<file path="config.mk">
export PLATFORM = ihp-sg13g2
export DESIGN_NAME = ball_engine
export DESIGN_NICKNAME = d
export VERILOG_FILES = /design/src/rtl/ball_engine.sv
export SDC_FILE = /design/constraint.sdc
export NUM_CORES = 1
export LEC_CHECK = 0
export ABC_AREA = 1
export ABC_CLOCK_PERIOD_IN_PS = 2300
export BUFFER_PORTS_ARGS = -buffer_cell sg13g2_buf_2
export CORE_MARGIN = 20
export CORE_UTILIZATION = 58
export DETAILED_ROUTE_END_ITERATION = 10
export GPL_ROUTABILITY_DRIVEN = 0
export GPL_TIMING_DRIVEN = 1
export PLACE_DENSITY = 0.82
export SYNTH_ARGS = -nofsm -noshare
export SYNTH_HDL_FRONTEND = slang
export SYNTH_SLANG_ARGS = --single-unit
</file>
<file path="constraint.sdc">
create_clock -name i_clk -period 2.3 [get_ports i_clk]
set_input_delay 0.345 -clock i_clk [delete_from_list [all_inputs] [get_ports i_clk]]
set_output_delay 0.345 -clock i_clk [all_outputs]
set_load 0.03 [all_outputs]
</file>
<file path="src/rtl/ball_engine.sv">
// rtl/ball_engine.sv - Pong ball engine: serve, step, wall/paddle reflection and scoring.
// Optional paddle-hit speed-up is built only when BALL_SPEEDUP_EN is defined.
module ball_engine #(
    parameter int GAME_WIDTH    = 40,
    parameter int GAME_HEIGHT   = 30,
    parameter int COORD_W       = 6,
    parameter int MOVE_TICKS    = 625000,
    parameter int SERVE_TICKS   = 25000000,
    parameter int PADDLE_HEIGHT = 6,
    parameter int SPEEDUP_STEP  = 25000,
    parameter int MIN_TICKS     = 200000
) (
    input  logic               i_clk,
    input  logic               i_rst,
    input  logic               i_enabled,
    input  logic [COORD_W-1:0] i_col,
    input  logic [COORD_W-1:0] i_row,
    input  logic [COORD_W-1:0] i_paddle1_y,
    input  logic [COORD_W-1:0] i_paddle2_y,
    output logic               o_draw,
    output logic [COORD_W-1:0] o_ball_x,
    output logic [COORD_W-1:0] o_ball_y,
    output logic [1:0]         o_ball_direction,
    output logic               o_score_p1,
    output logic               o_score_p2
);
    typedef enum logic [1:0] {IDLE, SERVE, MOVE, MISS} state_t;

    localparam int MAX_A     = (SERVE_TICKS > MOVE_TICKS) ? SERVE_TICKS : MOVE_TICKS;
    localparam int MAX_TICKS = (MAX_A > MIN_TICKS) ? MAX_A : MIN_TICKS;
    localparam int CNT_W     = $clog2(MAX_TICKS + 1);

    localparam logic [COORD_W-1:0] CENTRE_X   = COORD_W'(GAME_WIDTH / 2);
    localparam logic [COORD_W-1:0] CENTRE_Y   = COORD_W'(GAME_HEIGHT / 2);
    localparam logic [COORD_W-1:0] X_LEFT     = COORD_W'(1);
    localparam logic [COORD_W-1:0] X_RIGHT    = COORD_W'(GAME_WIDTH - 2);
    localparam logic [COORD_W-1:0] X_MAX      = COORD_W'(GAME_WIDTH - 1);
    localparam logic [COORD_W-1:0] Y_TOP      = COORD_W'(1);
    localparam logic [COORD_W-1:0] Y_BOTTOM   = COORD_W'(GAME_HEIGHT - 2);
    localparam logic [COORD_W:0]   PAD_LEN    = (COORD_W + 1)'(PADDLE_HEIGHT);
    localparam logic [CNT_W-1:0]   SERVE_LAST = CNT_W'(SERVE_TICKS - 1);

    state_t             state_q;
    logic [COORD_W-1:0] x_q, y_q, x_d, y_d;
    logic [1:0]         dir_q, dir_d;
    logic [CNT_W-1:0]   cnt_q, period;
    logic               draw_q, score_p1_q, score_p2_q;
    logic               at_left, at_right, in_pad1, in_pad2, miss_left, miss_right, step;

    // One extra bit keeps paddle_y + PADDLE_HEIGHT from wrapping near the bottom.
    assign in_pad1 = ({1'b0, y_q} >= {1'b0, i_paddle1_y}) &&
                     ({1'b0, y_q} <  {1'b0, i_paddle1_y} + PAD_LEN);
    assign in_pad2 = ({1'b0, y_q} >= {1'b0, i_paddle2_y}) &&
                     ({1'b0, y_q} <  {1'b0, i_paddle2_y} + PAD_LEN);

    assign at_left    = (x_q == X_LEFT) && !dir_q[0];
    assign at_right   = (x_q == X_RIGHT) && dir_q[0];
    assign miss_left  = at_left && !in_pad1;
    assign miss_right = at_right && !in_pad2;
    assign step       = (cnt_q == period - CNT_W'(1));

    always_comb begin
        dir_d = dir_q;
        if (y_q == Y_TOP && dir_q[1]) begin
            dir_d[1] = 1'b0;
        end else if (y_q == Y_BOTTOM && !dir_q[1]) begin
            dir_d[1] = 1'b1;
        end
        if (at_left && in_pad1) begin
            dir_d[0] = 1'b1;
        end
        if (at_right && in_pad2) begin
            dir_d[0] = 1'b0;
        end
        y_d = dir_d[1] ? y_q - COORD_W'(1) : y_q + COORD_W'(1);
        if (miss_left) begin
            x_d = '0;
        end else if (miss_right) begin
            x_d = X_MAX;
        end else begin
            x_d = dir_d[0] ? x_q + COORD_W'(1) : x_q - COORD_W'(1);
        end
    end

`ifdef BALL_SPEEDUP_EN
    logic [CNT_W-1:0] period_q, period_hit;

    assign period     = period_q;
    assign period_hit = (int'(period_q) < MIN_TICKS + SPEEDUP_STEP) ? CNT_W'(MIN_TICKS)
                                                                     : period_q - CNT_W'(SPEEDUP_STEP);

    // SERVE is only ever entered from IDLE or MISS, so restoring there covers every serve.
    always_ff @(posedge i_clk) begin
        if (i_rst || !i_enabled || state_q == IDLE || state_q == MISS) begin
            period_q <= CNT_W'(MOVE_TICKS);
        end else if (state_q == MOVE && step && ((at_left && in_pad1) || (at_right && in_pad2))) begin
            period_q <= period_hit;
        end
    end
`else
    assign period = CNT_W'(MOVE_TICKS);
`endif

    always_ff @(posedge i_clk) begin
        draw_q     <= 1'b0;
        score_p1_q <= 1'b0;
        score_p2_q <= 1'b0;
        if (i_rst || !i_enabled) begin
            state_q <= IDLE;
            x_q     <= CENTRE_X;
            y_q     <= CENTRE_Y;
            dir_q   <= 2'b00;
            cnt_q   <= '0;
        end else begin
            draw_q <= (state_q != IDLE) && (i_col == x_q) && (i_row == y_q);
            case (state_q)
                IDLE: begin
                    state_q <= SERVE;
                    cnt_q   <= '0;
                end
                SERVE: begin
                    if (cnt_q == SERVE_LAST) begin
                        state_q <= MOVE;
                        cnt_q   <= '0;
                    end else begin
                        cnt_q <= cnt_q + CNT_W'(1);
                    end
                end
                MOVE: begin
                    if (step) begin
                        cnt_q <= '0;
                        x_q   <= x_d;
                        y_q   <= y_d;
                        dir_q <= dir_d;
                        if (miss_left || miss_right) begin
                            state_q    <= MISS;
                            score_p2_q <= miss_left;
                            score_p1_q <= miss_right;
                        end
                    end else begin
                        cnt_q <= cnt_q + CNT_W'(1);
                    end
                end
                MISS: begin
                    // x is 0 or GAME_WIDTH-1 here; serve back toward the side that missed.
                    state_q <= SERVE;
                    x_q     <= CENTRE_X;
                    y_q     <= CENTRE_Y;
                    dir_q   <= {1'b0, x_q != '0};
                    cnt_q   <= '0;
                end
                default: state_q <= IDLE;
            endcase
        end
    end

    assign o_draw           = draw_q;
    assign o_ball_x         = x_q;
    assign o_ball_y         = y_q;
    assign o_ball_direction = dir_q;
    assign o_score_p1       = score_p1_q;
    assign o_score_p2       = score_p2_q;
endmodule

</file>
==> results of run 1 <==
-- power groups by stage --
stage / Combinational [W] / Clock, W / Sequential (W)
finish: 0.0000877 / 0.000316 / 0.00103
detailed placement: 0.0000853 / 0 / 0.00104
global placement: 0.0000831 / 0 / 0.00104
global route: 0.0000976 / 0.000358 / 0.00102
CTS: 0.0000857 / 0.000327 / 0.00103
floorplan: 0.0000513 / 0 / 0.00104
-- stage by stage --
stage	cell area (µm²)	std cells	total power [W]
detailed placement	5851	493	0.001124
CTS	6004	506	0.001438
global route	6004	506	0.001480
floorplan	5461	450	0.001091
global placement	5851	493	0.001122
finish	6004	506	0.001430
-- flip-flops by register name, summed over array words and instances, names as in the netlist --
signal,flops
state_q,2
cnt_q,25
o_ball_y,6
o_ball_x,6
o_ball_direction,2
o_score_p2,1
o_draw,1
o_score_p1,1
-- worst reg2reg max path, stage delays in order, from the launching register on --
cell      delay (ns)
dfrbpq_1        0.22
nand3_1         0.14
nor2b_2         0.11
nand4_1         0.19
nor3_2          0.16
nand3_1         0.17
nor3_2          0.15
nand3_1         0.22
nor3_2          0.20
and2_1          0.15
nor2_1          0.05
nor2_2          0.04
-- layer usage --
metal | GRT usage | vias up
Metal1 | - | 1523
Metal2 | 0.2219 | 1290
Metal3 | 0.1063 | 74
Metal4 | 0 | 0
Metal5 | 0 | -
-- layout make-up --
class                   instances  area (µm²)
tie cells                      44       319.3
clock buffers                   9       130.6
multi-input cells             297        2627
inverters                      62       337.5
flip-flops and latches         44        2156
fillers                       468        2488
repair buffers                 46       411.9
clock inverters                 4       21.77
-- kinds of logic after synthesis --
logic type | share of synthesized area
other | 0.001410
AOI/OAI and AO/OA | 0.1007
and+or+nand+nor | 0.3728
xor gates and xnor gates | 0.03665
buffers and inverters | 0.06977
DFF | 0.4186
-- worst paths after layout --
| kind | endpoint | start | slack (ns) |
|---|---|---|---|
| max | cnt_q[23]$_SDFF_PP0_ | cnt_q[0]$_SDFF_PP0_ | 0.38 |
| min | cnt_q[0]$_SDFF_PP0_ | cnt_q[0]$_SDFF_PP0_ | 0.30 |
| max reg2reg | cnt_q[23]$_SDFF_PP0_ | cnt_q[0]$_SDFF_PP0_ | 0.38 |
| min reg2reg | cnt_q[0]$_SDFF_PP0_ | cnt_q[0]$_SDFF_PP0_ | 0.30 |
-- layout by cell type (no fill, tap or decap) --
master    instances
nor4_1           10
nand2_1          69
and2_1            3
a22oi_1           7
xor2_1            2
a21oi_1          23
buf_1             3
and3_1            1
tiehi            44
a21o_1            3
nor3_2            3
inv_1            66
buf_4             9
nor2_1           67
a221oi_1          1
buf_2            43
nand2b_1          3
nor3_1           25
xnor2_1          11
dfrbpq_1         44
nor2_2            1
nor2b_1           7
nor2b_2           1
nand4_1          11
nand3_1          26
nand3b_1          3
o21ai_1          20
==> results.md, run 1 <==
* Initial antenna violation count at 0
* #FFs+latches synth at 44
* Die width at 134.2 µm
* Leakage at 167.4 nW
* Layout cell share with drive strength beyond 1 at 0.1126
* Sw Pwr at 0.0002256 W
* Core area at 0.008491 mm²
* DR WL Metal3 at 3938 µm
* CTS hold repair buffers at 0
* Data arrival, critical path at 2.02 ns
* Dominant cell type by area after synthesis: dfrbpq_1
* Internal Power at 0.001204 W
* Setup TNS at 0 ns
* CTS clock-pin slew for the worst setup and hold paths at 0.04 ns
* Cts bufs inserted at 9
* Post-synth top area share at 0.4186
* Pins over their fanout limit at 0
* Max Cap Viol at 0
* Top layer in use: Metal4
* Synth Warn # at 1
* Crit path depth at 11
* Dpl ws at slightly below 0.4 ns
* Combinational group share of total power at 0.061
* Slew Viols, Final at 0
* Global-route wire length before repair at approximately 16,000 µm
* DR pass1 iterations at 4
* Std-Cell Rows at 24
* Clk Latency, worst-skew pair at 0.23 ns
* N_taps at 0
* Setup bufs post-CTS at 0
* Sw Ratio at 0.1578
* Distinct cells, synth at 25
* Final worst slack at 0.3839 ns
* Avg Inst Size Synth at 12.65 µm²
* Critical path class: reg2reg
* Setup crit start kind: flop
* Final hold violations at 0
* Top-count cell post-synth: nand2_1
* Initial core utilization at 0.6064
* Max incr delay on CP at 0.22 ns
* Crit-path slowest cell: dfrbpq_1
* Via count at 2,887
* Port buffer count at 43
* Wire length on Metal2 at 5683 µm
* Final Skew at around 0.0049 ns
* Hold Path Class: reg2reg
* Buf/Inv on CP at 0
* Worst R2R Path Depth at 11
* Sequential power share at 0.717
* Setup violators final at 0
* CP delay by family, top: simple AND/OR/NAND/NOR gates
* Via-to-Cell Ratio at 5.706
* Die H at 134.2 µm
* Clk buf depth at 2
* Post-Route WL at 10,010 µm
* Root Buffer: buf_4
* Max Freq at 521.9 MHz
* Clk pwr share at 0.221
* Final HPWL from detailed placement at 8268 µm
* Critical-path cell list: nand3_1 > nor2b_2 > nand4_1 > nor3_2 > nand3_1 > nor3_2 > nand3_1 > nor3_2 > and2_1 > nor2_1 > nor2_2
* Post-Synthesis Cells at 407
* I/O pin total at 44
* TritonCTS clock tree: built
* Area grow syn2layout at 16.60%
* Min Hold Slack at ~0.3 ns
* # nets final at around 530
* Slew headroom at 0.8732
* Metal4 routed WL at 389 µm
* Vias in the first global route at around 2,700
* Die ar. at approximately 0.018 mm²
* Post-CTS resize count at 0
* Routed Antenna Nets at 0
* # H-tree levels at 3
* Top cells by area, synth: dfrbpq_1 (42%), nand2_1 (9.7%), nor2_1 (9.4%)
* WP data required at between 2 and 2.5 ns
* Post-route clock period utilization at 0.8331
* # diodes at 0
* WHS Path Cells at 1
* Peak supply drop at between 1500 and 2000 µV
* Overflow after GRT at 0
* GRT Total Usage at 0.07821
* Leading cell types by count after synthesis: nand2_1 (69), nor2_1 (67), inv_1 (62), dfrbpq_1 (44), nand3_1 (26)
* Worst Max-Slew Pin Slew at 0.3180 ns
* Unrepaired setup endpoints after global routing: false
* Power Density at 238.1 mW/mm²
* Post-DR wirelength/cell at 19.79 µm
* Status: completed
* Final core occ at 0.7071
* Post-Syn Area at 0.005149 mm²
* DRC viols at 0
* Initial DRC Count at between 150 and 200
* Register area share after synthesis at 0.4186
* Largest net degree at the start of global routing at 9
* Tmin final at 1.916 ns
* Main synth FF type: dfrbpq_1
* Clock Sinks at 44
* CP Capture Type: flop
* CP Max Fanout at 5
No activity file was read; power rests on OpenSTA's default activity.
==> run 2: changes to the inputs <==
--- a/config.mk
+++ b/config.mk
@@ -6,14 +6,14 @@
 export NUM_CORES = 1
 export LEC_CHECK = 0
 export ABC_AREA = 1
-export ABC_CLOCK_PERIOD_IN_PS = 2300
+export ABC_CLOCK_PERIOD_IN_PS = 1750
 export BUFFER_PORTS_ARGS = -buffer_cell sg13g2_buf_2
 export CORE_MARGIN = 20
-export CORE_UTILIZATION = 58
+export CORE_UTILIZATION = 53
 export DETAILED_ROUTE_END_ITERATION = 10
 export GPL_ROUTABILITY_DRIVEN = 0
 export GPL_TIMING_DRIVEN = 1
-export PLACE_DENSITY = 0.82
+export PLACE_DENSITY = 0.79
 export SYNTH_ARGS = -nofsm -noshare
 export SYNTH_HDL_FRONTEND = slang
 export SYNTH_SLANG_ARGS = --single-unit
==> constraint.sdc (replaced) <==
create_clock -name i_clk -period 1.75 [get_ports i_clk]
set_input_delay 0.2625 -clock i_clk [delete_from_list [all_inputs] [get_ports i_clk]]
set_output_delay 0.2625 -clock i_clk [all_outputs]
set_load 0.03 [all_outputs]
==> results.md, run 2 (synthesis gave the netlist of run 1 again) <==
* I/O pin total at 44
* Global-route wire length before repair at 16,980 µm
* Slew Viols, Final at 0
* Slew headroom at 0.9091
* Pins over their fanout limit at 0
* Max reg flops at 25
* Final Skew at between 0.007 and 0.008 ns
* # diodes at 0
* Final HPWL from detailed placement at 8626 µm
* Cts bufs inserted at 9
* Routed Antenna Nets at 0
* Commonest cells after routing, fill and taps aside: nand2_1 (67), nor2_1 (66), inv_1 (64)
* Commonest non-fill, non-tap cell in the layout: nand2_1
* Tmin final at 1.771 ns
* Vias in the first global route at 2,834
* CP Max Fanout at 5
* Clk buf depth at 2
* Max Cap Viol at 0
* Status: finished with violations
* Post-route clock period utilization at 1.012
* Layout cell share with drive strength beyond 1 at 0.1353
* Failing checks: negative setup slack
* Via-to-Cell Ratio at ~5.7
* Post-Route WL at 10,850 µm
* Peak supply drop at 2065 µV
* Initial antenna violation count at 0
* Biggest register: cnt_q
* Setup TNS at -0.02068 ns
* Final core occ at 0.6710
* CTS clock-pin slew for the worst setup and hold paths at 0.05 ns
* Data arrival, critical path at 1.88 ns
* Clock Sinks at 44
* WHS Path Cells at 4
* Via count at between 3,000 and 4,000
* DRC viols at 0
* Port buffer count at 43
* Hold Path Class: in2reg
* Leakage at 209.6 nW
* Root Buffer: buf_4
* Post-DR wirelength/cell at 20.39 µm
* N_taps at 0
* Largest net degree at the start of global routing at 9
* WP data required at approximately 1.9 ns
* Die H at 138.6 µm
* CP Capture Type: flop
* Setup violators final at 1
* Initial DRC Count at 188
* Die width at 138.6 µm
* Max Freq at 564.8 MHz
* Clk Latency, worst-skew pair at 0.23 ns
* GRT Total Usage at 0.07690
* Core area at approximately 0.0093 mm²
* Unrepaired setup endpoints after global routing: true
* Die ar. at 0.01920 mm²
* Critical path class: reg2reg
* Final hold violations at 0
* Std-Cell Rows at 25
* Overflow after GRT at 0
* # nets final at 557
* Worst Max-Slew Pin Slew at approximately 0.23 ns
* Final worst slack at -0.02068 ns
* Initial core utilization at 0.5538
* Post-DP Area at 0.005973 mm²
* TritonCTS clock tree: built
* # H-tree levels at 3
* DR pass1 iterations at 4
* Setup crit start kind: flop
* Worst R2R Path Depth at 11
* Power Density at 303.5 mW/mm²
* Post-route cell area at 0.006240 mm²
* Area grow syn2layout at 21.18%
run 2: per-stage QoR:
| step | cells | power, W | setup WS (ns) | hold slack [ns] |
|---|---|---|---|---|
| final | 532 | 0.001894 | -0.02068 | 0.2609 |
| after global routing | 532 | 0.001964 | -0.1229 | 0.2388 |
| after CTS | 522 | 0.001907 | 0.002584 | 0.2455 |
| after detailed placement | 509 | 0.001482 | 0.03060 | 0.2838 |
| after global placement | 509 | 0.001479 | 0.1248 | 0.2713 |
| after floorplan | 450 | 0.001434 | 0.1607 | 0.2586 |
run 2: area by class of cell:
cell class	instances	area, µm²
Tie cell	44	319.3
Inverter	62	341.1
Clock inverter	4	21.77
Clock buffer	9	130.6
Timing Repair Buffer	72	613.3
Fill cell	513	3059
Multi-Input combinational cell	297	2651
Sequential cell	44	2163
run 2: final timing paths:
path | to | start | slack, ns
max | cnt_q[23]$_SDFF_PP0_ | cnt_q[2]$_SDFF_PP0_ | -0.02
min | o_draw$_SDFF_PP0_ | i_col[3] | 0.26
max reg2reg | cnt_q[23]$_SDFF_PP0_ | cnt_q[2]$_SDFF_PP0_ | -0.02
min reg2reg | cnt_q[24]$_SDFF_PP0_ | cnt_q[24]$_SDFF_PP0_ | 0.32
run 2: metal layers:
metal,up-vias,wire length (µm),global-route usage
Metal5,-,52,0
Metal1,1575,-,-
Metal4,5,658,0.001449
Metal2,1325,5897,0.2094
Metal3,111,4237,0.1096
run 2: where the power goes:
part,internal [W],switching [W]
logic,0.0000461,0.0000758
clock network,0.000196,0.000229
registers,0.00134,0.00000324
total,0.00159,0.000308
run 2: critical path, stage by stage (launching register included):
cell and delay, ns:
dfrbpq_2 0.20, nand3_1 0.13, nor2b_2 0.09, nand4_1 0.16, nor3_2 0.14, nand3_1 0.17, nor3_2 0.13, nand3_1 0.19
nor3_2 0.19, and2_1 0.16, nor2_1 0.05, nor2_2 0.04
run 2: timing repair:
item                                    4_1_cts  5_1_grt
hold buffers                                  0        0
endpoints found under the setup margin        0       15
setup buffers                                 0       10
gates resized for setup                       0       12
endpoints found under the hold margin         0        0
